### config.mk
export PLATFORM = asap7
export DESIGN_NAME = pulse_sched_arbiter
export DESIGN_NICKNAME = d
export VERILOG_FILES = /design/src/rtl/pulse_sched_arbiter.sv
export SDC_FILE = /design/constraint.sdc
export NUM_CORES = 1
export LEC_CHECK = 0
export BUFFER_PORTS_ARGS = -buffer_cell BUFx2_ASAP7_75t_R
export CORE_UTILIZATION = 54
export CORNER = TC
export CTS_BUF_LIST = BUFx16f_ASAP7_75t_R
export CTS_CLUSTER_DIAMETER = 8
export CTS_CLUSTER_SIZE = 30
export DETAILED_ROUTE_END_ITERATION = 12
export GPL_ROUTABILITY_DRIVEN = 0
export PLACE_DENSITY = 0.79
export SYNTH_ARGS = -nofsm -noshare
export SYNTH_HDL_FRONTEND = slang
export SYNTH_SLANG_ARGS = --single-unit
### constraint.sdc
# times in ps, capacitances in fF
create_clock -name clk -period 300 [get_ports clk]
set_input_delay 60 -clock clk [delete_from_list [all_inputs] [get_ports clk]]
set_output_delay 60 -clock clk [all_outputs]
set_load 5 [all_outputs]
### src/rtl/pulse_sched_arbiter.sv
// Round-robin front end that shares one pulse generator between NREQ requesters.
// Grants one request per burst, triggers the generator, supervises it and reports done/err.
module pulse_sched_arbiter #(
    parameter int NREQ     = 4,
    parameter int HOLDOFF  = 16,
    parameter int START_TO = 4,
    parameter int DONE_TO  = 2047
) (
    input  logic                clk,
    input  logic                rst_n,
    input  logic [NREQ-1:0]     req,
    input  logic [2*NREQ-1:0]   req_repeats,
    output logic [NREQ-1:0]     gnt,
    output logic                done,
    output logic                err,
    output logic                busy,
    output logic                pg_trigger,
    output logic [1:0]          pg_repeats,
    input  logic                pg_ena
);

    localparam int HOLD_V = (HOLDOFF < 1) ? 1 : HOLDOFF;
    localparam int MAXC_A = (DONE_TO > START_TO) ? DONE_TO : START_TO;
    localparam int MAXC   = (MAXC_A > HOLD_V) ? MAXC_A : HOLD_V;
    localparam int CNT_W  = $clog2(MAXC + 1);
    localparam int IDX_W  = $clog2(NREQ);

    typedef enum logic [2:0] {
        S_IDLE,
        S_TRIG,
        S_WAIT_START,
        S_WAIT_DONE,
        S_DONE,
        S_HOLD
    } state_t;

    state_t             r_state;
    logic [CNT_W-1:0]   r_cnt;
    logic [IDX_W-1:0]   r_rr_ptr;
    logic [IDX_W-1:0]   r_gnt_idx;
    logic [NREQ-1:0]    r_gnt;
    logic               r_done;
    logic               r_err;
    logic               r_busy;
    logic               r_trig;
    logic [1:0]         r_rep;

    logic               w_found;
    logic [IDX_W-1:0]   w_win;
    logic [1:0]         w_win_rep;
    logic [IDX_W-1:0]   w_rr_next;

    // First pending request at or above the pointer, wrapping past NREQ-1.
    always_comb begin
        w_found = 1'b0;
        w_win   = '0;
        for (int k = 0; k < NREQ; k++) begin
            if (!w_found && req[(int'(r_rr_ptr) + k) % NREQ]) begin
                w_found = 1'b1;
                w_win   = IDX_W'((int'(r_rr_ptr) + k) % NREQ);
            end
        end
    end

    assign w_win_rep = req_repeats[2*int'(w_win) +: 2];
    assign w_rr_next = (int'(r_gnt_idx) == NREQ - 1) ? '0 : r_gnt_idx + 1'b1;

    always_ff @(posedge clk) begin
        if (!rst_n) begin
            r_state   <= S_IDLE;
            r_cnt     <= '0;
            r_rr_ptr  <= '0;
            r_gnt_idx <= '0;
            r_gnt     <= '0;
            r_done    <= 1'b0;
            r_err     <= 1'b0;
            r_busy    <= 1'b0;
            r_trig    <= 1'b0;
            r_rep     <= '0;
        end else begin
            case (r_state)
                S_IDLE: begin
                    if (w_found) begin
                        r_gnt_idx <= w_win;
                        r_gnt     <= NREQ'(1) << w_win;
                        r_rep     <= w_win_rep;
                        r_busy    <= 1'b1;
                        r_err     <= 1'b0;
                        // A zero-length burst completes without touching the generator.
                        if (w_win_rep == 2'd0) begin
                            r_done  <= 1'b1;
                            r_state <= S_DONE;
                        end else begin
                            r_trig  <= 1'b1;
                            r_state <= S_TRIG;
                        end
                    end
                end
                S_TRIG: begin
                    r_trig  <= 1'b0;
                    r_cnt   <= '0;
                    r_state <= S_WAIT_START;
                end
                S_WAIT_START: begin
                    if (!pg_ena) begin
                        r_cnt   <= '0;
                        r_state <= S_WAIT_DONE;
                    end else if (r_cnt == CNT_W'(START_TO - 1)) begin
                        r_done  <= 1'b1;
                        r_err   <= 1'b1;
                        r_state <= S_DONE;
                    end else begin
                        r_cnt <= r_cnt + 1'b1;
                    end
                end
                S_WAIT_DONE: begin
                    if (pg_ena) begin
                        r_done  <= 1'b1;
                        r_err   <= 1'b0;
                        r_state <= S_DONE;
                    end else if (r_cnt == CNT_W'(DONE_TO - 1)) begin
                        r_done  <= 1'b1;
                        r_err   <= 1'b1;
                        r_state <= S_DONE;
                    end else begin
                        r_cnt <= r_cnt + 1'b1;
                    end
                end
                S_DONE: begin
                    r_done   <= 1'b0;
                    r_err    <= 1'b0;
                    r_gnt    <= '0;
                    r_rr_ptr <= w_rr_next;
                    r_cnt    <= CNT_W'(HOLD_V);
                    r_state  <= S_HOLD;
                end
                S_HOLD: begin
                    if (r_cnt == CNT_W'(1)) begin
                        r_cnt   <= '0;
                        r_busy  <= 1'b0;
                        r_state <= S_IDLE;
                    end else begin
                        r_cnt <= r_cnt - 1'b1;
                    end
                end
                default: begin
                    r_state <= S_IDLE;
                    r_busy  <= 1'b0;
                    r_gnt   <= '0;
                    r_done  <= 1'b0;
                    r_err   <= 1'b0;
                    r_trig  <= 1'b0;
                end
            endcase
        end
    end

    assign gnt        = r_gnt;
    assign done       = r_done;
    assign err        = r_err;
    assign busy       = r_busy;
    assign pg_trigger = r_trig;
    assign pg_repeats = r_rep;

endmodule
======== Word level (Yosys, flattened, before mapping) ========
Cells that the tools add are included.
cells by class
  shift-type cells ........................ 2
  equality and inequality tests ........... 20
  add/subtract/negate cells ............... 6
  bitwise gates (word level) .............. 7
  reduce and logical (&&, ||, !) cells .... 24
  muxes and demuxes ....................... 52
  $lt $le $gt $ge ......................... 4
operators by type and width
  operator                 count
  $mux W11                 5
  $pmux W11 S5             1
  $mux W1                  23
  $mux W3                  7
  $pmux W3 S6              1
  $ne A2 B2 Y1 const B     8
  $lt A3 B4 Y1 const B     3
  $reduce_or A4 Y1         3
  $add A11 B1 Y11 const B  1
  $eq A11 B1 Y1 const B    1
  $eq A11 B11 Y1 const B   1
  $eq A11 B2 Y1 const B    1
  $sub A11 B1 Y11 const B  1
  $mux W2                  5
  $ne A3 B3 Y1 const B     3
  $bmux W1 S2              4
  $pmux W1 S4              2
  $pmux W4 S2              1
  $reduce_and A4 Y1        2
  $reduce_or A2 Y1         4
  $shiftx A8 B4 Y2         1
  $eq A3 B2 Y1 const B     2
  $eq A3 B3 Y1 const B     2
  $reduce_and A3 Y1        2
  other kinds (19)         31
word-level totals
  register bits ........................... 28
  output and inout bits ................... 10

======== Logic depth before layout (Yosys ltp) ========
Gate-level depths: netlist (run 1).
  depth after elaboration ................. 19
  gate-level depth with buffers ........... 9

======== Worst setup path before layout (run 1) ========
No wires, ideal clock.
  kind .................................... flip-flop to flip-flop
  from .................................... register r_cnt[6]
  to ...................................... register r_done (netlist: done)
  arrival time ............................ 295.6 ps
  clock period less this slack ............ 315.8 ps
  stages on the path, launching flop included .. 9
  library setup time ...................... 20.2 ps
  setup slack ............................. -15.8 ps
  path through ............................ DFFHQNx1 BUFx6f OR4x1 OR5x1 AO22x2 AO221x2 NAND2x1 OA21x2 AND3x2
on the way
  longest elaborated chain between the ends .. 3
  elaborated cells between the ends (all ways) .. 5
  classes of those cells .................. eq/ne (4); reduce/logical (1)
ends and longest elaborated chain
  what                                                           RTL line  text
  start, declared                                                38        logic [CNT_W-1:0] r_cnt;
  start signal, assigned                                         113       r_cnt <= r_cnt + 1'b1;
  start signal, assigned                                         126       r_cnt <= r_cnt + 1'b1;
  start signal, assigned                                         134       r_cnt <= CNT_W'(HOLD_V);
  $eq A11 B11 Y1 / $eq A11 B2 Y1 (equally long branches)         121, 108
  $ne A3 B3 Y1 (no line) / $ne A2 B2 Y1 (equally long branches)  n/a
  $reduce_and A6 Y1 (no line) (*)                                n/a
  end signal, assigned                                           118       r_done <= 1'b1;
  end signal, assigned                                           122       r_done <= 1'b1;
  end signal, assigned                                           130       r_done <= 1'b0;
  end, declared                                                  42        logic r_done;
Mark *: on every way between the ends. The rest lies on a longest branch, timed or not.
A chain may end at the register's enable or synchronous reset.

======== Worst setup path in the final report (run 1) ========
  from .................................... register r_cnt[5]
  to ...................................... register r_done (netlist: done)
Same word-level chain as after synthesis.

==> flow_summary.json, run 1 <==
{
  "power_density_nw_per_um2": 23900,
  "synth_area_leaders": "DFFHQNx1 26%, AND2x2 5.9%, NAND2x1 5.9%",
  "final_util_pct": 68.9,
  "ant_nets": 0,
  "cts_root_buf": "BUFx16f",
  "peakVddDrop_mv": 6.02,
  "fin_crit_ps": 299,
  "worstSkewPairLatency_ps": 38,
  "yosys_warnings": 1,
  "synth_area_um2": 31.1,
  "clk_pin_slew_ps": 13,
  "setup_viol": 0,
  "fin_nets": 341,
  "cts_max_level": 1,
  "vias": 2685,
  "routed_via_density": 7.08,
  "crit_path_max_incr_delay_ps": 64,
  "first_global_vias": 2446,
  "post-synth-top-count-cell": "INVx1",
  "numClockSinks": 28,
  "synth_fp_nets": 286,
  "drc": 0,
  "cts_tree": "done",
  "finClkSkew_ps": 1.95,
  "slew-limit-headroom_pct": 69.4,
  "synth_cell_type_count": 35,
  "dpl.hpwl_um": 486,
  "n_antenna_cell": 0,
  "crit_slowest_cell": "DFFHQNx1",
  "rsz0062_at_grt": "true",
  "die_h_um": 9.59,
  "final_area_um2": 38.0,
  "io_pins": 25,
  "fmax_mhz": 3340,
  "worstMarginPinSlew_ps": 98.0,
  "synthCells": 271,
  "post-cts-setup-buffers": 0,
  "portBuffers": 24,
  "drt-total-wl_um": 638,
  "dpl_cell_area_um2": 36.7,
  "first_pass_iters": 4,
  "synth.top_cell.area_share_pct": 26.2,
  "grt_max_degree": 30,
  "end_kind": "register",
  "synth.largest_area_cell": "DFFHQNx1",
  "hold_path_class": "register to register",
  "die_area_um2": 92.0,
  "power_leakage_uw": 0.0366,
  "path_buf_inv": 0,
  "num-fill-cells": 319,
  "drive_gt1_share_pct": 44.0,
  "die_w_um": 9.59,
  "grt_pass1_wl_um": 1020,
  "worstPathMaxFanout": 5,
  "required_ps": 327,
  "ys_ff_latch": 28,
  "crit_family": "simple AND/OR/NAND/NOR gates",
  "wl_per_cell_um": 1.68,
  "syn_to_final_growth_pct": 22.0,
  "hold_violations": 0,
  "drt-initial-drc-count": 70,
  "start_util_pct": 56.5,
  "cts_buffers": 3,
  "status": "finished, final reports clean",
  "grt_use_total_pct": 8.50,
  "final_max_slew_viol_count": 0,
  "syn_avg_cell_area_um2": 0.115,
  "async_flop_share_pct": 0,
  "dp_cells": 374,
  "grt-ovfl-total": 0,
  "cp_cell_sequence": "OR4x1 -> OR5x1 -> AO22x2 -> AO221x2 -> NAND2x1 -> OA21x2 -> AND3x2",
  "maxCapViolCount": 0,
  "synth_common_cells": "31 x INVx1, 28 x DFFHQNx1, 21 x AND2x2, 21 x NAND2x1",
  "cp.arrival_ps": 326,
  "startpoint_type": "register",
  "row_count": 27,
  "core-area_um2": 55.1,
  "critPathKind": "register to register",
  "final_cells": 379,
  "fin_crit_sh_pct": 99.7,
  "ys_seq_area_share_pct": 26.2,
  "clockBufferDepth": 2,
  "synthFlopType": "DFFHQNx1"
}
-- cell families (layout without fill, tap and decap cells) --
| kind of cell | after synthesis | count (layout) | share of synthesized area, % |
|---|---|---|---|
| flops | 28 | 28 | 26.2 |
| xor+xnor | 5 | 5 | 2.57 |
| simple gates | 107 | 108 | 31.9 |
| compound gates | 81 | 81 | 29.8 |
| buf+inv | 50 | 103 | 9.50 |
-- state kept, by name, summed over array words and instances (netlist names), 2 cells and up --
name,cells
r_gnt_idx,2
r_state,3
r_rr_ptr,2
pg_repeats,2
gnt,4
r_cnt,11
-- per-stage QoR --
step | TNS [ps] | total power (µW) | setup WS [ps] | hold WS, ps
final | 0 | 909 | 0.856 | 69.2
after floorplan | -13.2 | 669 | -13.2 | 67.9
after global placement | -30.3 | 779 | -10.9 | 69.0
after detailed placement | -40.9 | 786 | -13.3 | 69.5
after CTS | 0 | 898 | 2.06 | 69.9
after global routing | -13.3 | 937 | -5.42 | 71.4
-- cells in the final DEF, fill, tap and decap left out, types with 7 or more instances in the layout --
| cell type | n |
|---|---|
| BUFx3 | 44 |
| OA21x2 | 17 |
| OR3x1 | 12 |
| AO21x1 | 19 |
| AND4x1 | 7 |
| INVx1 | 31 |
| DFFHQNx1 | 27 |
| AND2x2 | 21 |
| OA211x2 | 13 |
| BUFx2 | 24 |
| NAND2x1 | 21 |
| AO32x1 | 8 |
| AND3x1 | 18 |
-- cell type report --
type                    count  area (µm²)  share of cell area, %
clock inverters             1      0.0729                  0.192
multi-input cells         194        20.3                   53.3
inverters                  31        1.36                   3.57
flip-flops and latches     28        8.18                   21.5
repair buffers             68        5.60                   14.7
clock buffers               3       0.962                   2.53
well taps                  54        1.57                   4.14
-- worst reg2reg max path, stage by stage, from the launching register on --
cell,delay (ps)
DFFHQNx1,64
OR4x1,41
OR5x1,52
AO22x2,32
AO221x2,39
NAND2x1,12
OA21x2,23
AND3x2,27
-- per-layer routing --
metal  up-vias  global-route usage, %  wire (µm)
M2        1422                   19.1        241
M7           -                      0          0
M1        1082                      -          -
M3         162                   18.6        325
M5           0                   1.67         15
M6           0                      0          0
M4          19                   1.46         54
-- report_power, final --
| group | internal [µW] | switching, µW | leakage (µW) |
|---|---|---|---|
| sequential | 177 | 33.4 | 0.00631 |
| clock | 70.9 | 41.3 | 0.00161 |
| combinational | 299 | 287 | 0.0287 |
-- what timing repair did --
| action | in CTS | in global routing |
|---|---|---|
| gates resized for setup | 0 | 3 |
| endpoints found under the setup margin | 0 | 12 |
| hold endpoints to repair | 0 | 0 |
| hold buffers | 0 | 0 |
-- worst paths after layout --
kind	to	slack, ps	from	cells past startpoint
max reg2reg	done	0.9	r_cnt[5]	7
max	done	0.9	r_cnt[5]	7
min reg2reg	gnt[0]	69	gnt[0]	2
min	gnt[0]	69	gnt[0]	2
Power figures use the tool's default switching activity.
==> run 2, diff against run 1 <==
==> config.mk (replaced) <==
export PLATFORM = asap7
export DESIGN_NAME = pulse_sched_arbiter
export DESIGN_NICKNAME = d
export VERILOG_FILES = /design/src/rtl/pulse_sched_arbiter.sv
export SDC_FILE = /design/constraint.sdc
export NUM_CORES = 1
export LEC_CHECK = 0
export CORE_UTILIZATION = 57
export CORNER = TC
export CTS_BUF_LIST = BUFx16f_ASAP7_75t_R
export CTS_CLUSTER_DIAMETER = 8
export CTS_CLUSTER_SIZE = 30
export DETAILED_ROUTE_END_ITERATION = 12
export DONT_BUFFER_PORTS = 1
export GPL_ROUTABILITY_DRIVEN = 0
export PLACE_DENSITY = 0.78
export SYNTH_ARGS = -nofsm -noshare
export SYNTH_HDL_FRONTEND = slang
export SYNTH_SLANG_ARGS = --single-unit
==> run 2 against run 1 <==
  * Global-route usage rose by 0.14 points
  * Total power down 3.5%
  * Combinational power decreased by 5.3%
  * Register-to-register slack hardly changed
  * Worst hold slack got worse by 43 ps
  * Clock-buffer cell count stayed put
  * Sequential share of layout area grew 1.3 points
  * Wire length fell by 2.0%
  * Critical path depth rose by 1
  * Cell count down 7.9%
  * Highest routed layer unchanged
==> flow_summary.json, run 2 (synthesis gave the netlist of run 1 again) <==
{
  "reg2reg_slack_ps": 1,
  "startpoint_type": "register",
  "grt_pass1_wl_um": 999,
  "drt-total-wl_um": 625,
  "setup_slack_ps": 1.20,
  "cts_buffers": 3,
  "holdPathEnd": "r_cnt[10]",
  "slew-limit-headroom_pct": 75.3,
  "grt_use_total_pct": 8.65,
  "largest_reg_flops": 11,
  "r2r_start": "r_cnt[3]",
  "io_pins": 25,
  "r2r_cells": 8,
  "worstPathMaxFanout": 6,
  "vias": 2581,
  "mostFrequentLayoutCell": "BUFx3",
  "portBuffers": 0,
  "ant_nets": 0,
  "maxCapViolCount": 0,
  "rsz0062_at_grt": "true",
  "worstSkewPairLatency_ps": 38,
  "final_util_pct": 66.7,
  "end_kind": "register",
  "row_count": 27,
  "cts_max_level": 1,
  "syn_to_final_growth_pct": 14.7,
  "start_util_pct": 58.2,
  "die_area_um2": 88.2,
  "n_antenna_cell": 0,
  "drc": 0,
  "hold_path_class": "input pin to register",
  "status": "finished, final reports clean",
  "setup_viol": 0,
  "cts_tree": "done",
  "hold_ws_ps": 26.3,
  "holdPathStages": 1,
  "wl_m3_um": 309,
  "numClockSinks": 28,
  "first_global_vias": 2295,
  "grt_max_degree": 30,
  "fmax_mhz": 3350,
  "die_h_um": 9.39,
  "fin_nets": 311,
  "dpl.hpwl_um": 460,
  "r2r-end": "done",
  "die_w_um": 9.39,
  "core-area_um2": 53.5,
  "clk_pin_slew_ps": 12,
  "hp-start": "rst_n",
  "peakVddDrop_mv": 5.81,
  "wl_per_cell_um": 1.79,
  "largest-register": "r_cnt",
  "wl_m2_um": 234,
  "mostFrequentLayoutCells": "34 x BUFx3, 31 x INVx1, 28 x DFFHQNx1",
  "clockBufferDepth": 2,
  "dr_wl_m4_um": 58,
  "fin_crit_ps": 299,
  "required_ps": 327,
  "final_max_slew_viol_count": 0,
  "hold_violations": 0,
  "worstMarginPinSlew_ps": 78.9,
  "grt-ovfl-total": 0,
  "drt-initial-drc-count": 25,
  "cp.arrival_ps": 326,
  "power_leakage_uw": 0.0341,
  "finClkSkew_ps": 1.81,
  "first_pass_iters": 3,
  "critPathKind": "register to register",
  "pre_cts_ws_ps": -8.92,
  "drive_gt1_share_pct": 37.6,
  "fin_crit_sh_pct": 99.6,
  "cts_root_buf": "BUFx16f",
  "routed_via_density": 7.40,
  "power_density_nw_per_um2": 24600
}
## run 2: final cells by class
cell class	count	area [µm²]
multi-input cells	194	20.1
fillers	289	17.8
flip-flops and latches	28	8.16
repair buffers	38	3.48
well taps	54	1.57
inverters	31	1.36
clock buffers	3	0.962
clock inverters	1	0.0583
## run 2: worst max-delay path by stage
stage,from,to,slack (ps),cells past startpoint
2_1_floorplan,r_cnt[6],done,-13,8
6_report,r_cnt[3],done,1,8
5_1_grt,r_cnt[3],done,-6,8
3_5_place_dp,r_cnt[3],done,-9,8
4_1_cts,r_cnt[3],done,-0.6,8
3_3_place_gp,r_cnt[3],done,-3,8
## run 2: where the power goes
part           internal, µW  switching [µW]
sequential              177            34.0
clock                  70.3            40.2
combinational           278             277
total                   525             352
## run 2: through the flow
step	power [µW]	cell area (µm²)	std cells	TNS, ps
floorplan	669	31.2	271	-13.2
global route	905	35.7	349	-24.7
global placement	737	34.1	340	-3.42
detailed placement	742	34.1	340	-20.7
CTS	856	35.3	345	-0.580
finish	877	35.7	349	0
## run 2: routing by layer
metal / up-vias / share of wire [%] / global-route usage [%]
M1: 1023 / - / -
M2: 1390 / 37 / 19.3
M3: 145 / 49 / 18.1
M4: 23 / 9.3 / 1.77
M5: 0 / 3.8 / 2.48
M6: 0 / 0 / 0
M7: - / 0 / 0
## run 2: timing repair
item	4_1_cts	5_1_grt
resized for setup	0	3
pin swaps	2	16
hold endpoints to repair	0	0
gates cloned	1	0
setup endpoints to repair	5	12
hold buffers	0	0
setup buffers	0	4
## run 2: critical path: stages (launching register included)
cell and delay (ps):
DFFHQNx1 52, BUFx6f 23, OR3x1 26, OR5x1 53, AO22x2 32, AO221x2 39, NAND2x1 12, OA21x2 23
AND3x2 27
==> run 3, diff against run 2 <==
--- a/config.mk
+++ b/config.mk
@@ -5,7 +5,7 @@
 export SDC_FILE = /design/constraint.sdc
 export NUM_CORES = 1
 export LEC_CHECK = 0
-export CORE_UTILIZATION = 57
+export CORE_UTILIZATION = 55
 export CORNER = TC
 export CTS_BUF_LIST = BUFx16f_ASAP7_75t_R
 export CTS_CLUSTER_DIAMETER = 8
@@ -13,7 +13,7 @@
 export DETAILED_ROUTE_END_ITERATION = 12
 export DONT_BUFFER_PORTS = 1
 export GPL_ROUTABILITY_DRIVEN = 0
-export PLACE_DENSITY = 0.78
+export PLACE_DENSITY = 0.76
 export SYNTH_ARGS = -nofsm -noshare
 export SYNTH_HDL_FRONTEND = slang
 export SYNTH_SLANG_ARGS = --single-unit
==> run 3 against run 2 <==
  * Worst setup slack gained 1.6 ps
  * First-iteration DRC count grew 16%
  * Core utilization shrank 0.73 points
  * Worst hold slack is essentially flat
==> flow_summary.json, run 3 (synthesis gave the netlist of run 1 again) <==
{
  "swShare_pct": 40.3,
  "wl_per_cell_um": 1.86,
  "worstSkewPairLatency_ps": 38,
  "largest-register": "r_cnt",
  "num-fill-cells": 285,
  "power_leakage_uw": 0.0342,
  "grt_util_m4_pct": 1.61,
  "fin_crit_sh_pct": 99.1,
  "fmax_mhz": 3360,
  "drt-total-wl_um": 647,
  "first_pass_iters": 3,
  "final_max_slew_viol_count": 0,
  "dp_cells": 339,
  "grt_pass1_wl_um": 1040,
  "slew-limit-headroom_pct": 75.8,
  "drive_gt1_share_pct": 38.1,
  "p_sw_uw": 354,
  "die_h_um": 9.52,
  "worstMarginPinSlew_ps": 77.3,
  "critPathKind": "register to register",
  "mostFrequentLayoutCell": "BUFx3",
  "largest_reg_flops": 11,
  "syn_to_final_growth_pct": 15.1,
  "die_area_um2": 90.7,
  "power_density_nw_per_um2": 24500,
  "crit_family": "simple AND/OR/NAND/NOR gates",
  "end_kind": "register",
  "hold_violations": 0,
  "io_pins": 25,
  "routed_via_density": 7.28,
  "cts_buffers": 3,
  "crit_slowest_cell": "DFFHQNx1",
  "numClockSinks": 28,
  "fin_crit_ps": 297,
  "final_cells": 348,
  "gr-usage-m2_pct": 19.7,
  "clockBufferDepth": 2,
  "grt-ovfl-total": 0,
  "die_w_um": 9.52,
  "mostFrequentLayoutCells": "34 x BUFx3, 30 x INVx1, 28 x DFFHQNx1",
  "row_count": 27,
  "drt-initial-drc-count": 29,
  "ant_nets": 0,
  "grt_max_degree": 30,
  "status": "finished, final reports clean",
  "fin_nets": 310,
  "drc": 0,
  "vias": 2535,
  "cts_max_level": 1,
  "path_buf_inv": 1,
  "maxCapViolCount": 0,
  "cts_tree": "done",
  "first_global_vias": 2321,
  "setup_viol": 0,
  "clk_pin_slew_ps": 13,
  "core-area_um2": 54.3,
  "startpoint_type": "register",
  "pwr-share-comb_pct": 63.3,
  "power_frac_seq_pct": 24.0,
  "peakVddDrop_mv": 5.85,
  "n_antenna_cell": 0,
  "rsz0062_at_grt": "true",
  "start_util_pct": 57.3,
  "p_int_uw": 525,
  "use_m3_pct": 18.8,
  "dpl.hpwl_um": 473,
  "cp.arrival_ps": 322,
  "final_util_pct": 66.0,
  "worstPathMaxFanout": 5,
  "crit_path_max_incr_delay_ps": 65,
  "cts.hold.buffers_added": 0,
  "cts_root_buf": "BUFx16f",
  "required_ps": 325,
  "portBuffers": 0,
  "cp_common_cell": "AND4x1",
  "finClkSkew_ps": 1.85,
  "top_usage_layer": "M2",
  "grt_use_total_pct": 8.79,
  "cp_cell_sequence": "AND5x1 -> AND4x1 -> AND3x1 -> OR3x2 -> BUFx3 -> OR3x1 -> AND4x1",
  "clockPowerShare_pct": 12.8,
  "hold_path_class": "input pin to register"
}
==> run 3: timing repair <==
item,CTS,global route
hold endpoints to repair,0,0
setup endpoints to repair,1,9
resized for setup,1,5
cloned,0,1
pin swaps,0,14
setup buffers,0,4
==> run 3: worst paths after layout <==
kind,from,endpoint,slack [ps],cells after the start
worst min register to register,gnt[1],gnt[1],70,2
worst max register to register,r_cnt[3],r_cnt[6],3,7
worst min-delay path,rst_n,r_cnt[10],26,1
worst max-delay path,r_cnt[3],r_cnt[6],3,7
==> run 3: final cells by class <==
type | count | area [µm²] | area share, %
multi-input cells | 194 | 20.3 | 56.6
flip-flops and latches | 28 | 8.16 | 22.8
repair buffers | 37 | 3.41 | 9.52
well taps | 54 | 1.57 | 4.39
inverters | 31 | 1.37 | 3.82
clock buffers | 3 | 0.962 | 2.68
clock inverters | 1 | 0.0729 | 0.203
==> run 3: layer usage <==
metal / vias up / routed length (µm)
M5: 0 / 21
M4: 27 / 62
M1: 1021 / -
M7: - / 0
M6: 0 / 0
M2: 1337 / 228
M3: 150 / 334
==> run 3: power groups by stage <==
stage | logic (µW) | registers [µW] | clock network [µW]
floorplan | 471 | 199 | 0
global placement | 522 | 212 | 0
detailed placement | 526 | 212 | 0
CTS | 531 | 210 | 113
global route | 581 | 213 | 115
finish | 556 | 211 | 112
==> run 3: stage by stage <==
stage	power, µW	hold WS (ps)	TNS [ps]	cell area (µm²)	setup slack [ps]
global route	909	23.3	-20.1	35.9	-4.66
detailed placement	738	65.9	-0.322	34.1	-0.301
global placement	733	65.5	0	34.1	0.787
CTS	853	23.4	0	35.2	1.22
finish	879	26.3	0	35.9	2.82
floorplan	669	67.9	-13.2	31.2	-13.2
==> run 3: worst reg2reg max path, stage delays in order, from the launching register on <==
cell	delay [ps]
DFFHQNx1	65
AND5x1	48
AND4x1	39
AND3x1	37
OR3x2	30
BUFx3	22
OR3x1	15
AND4x1	29
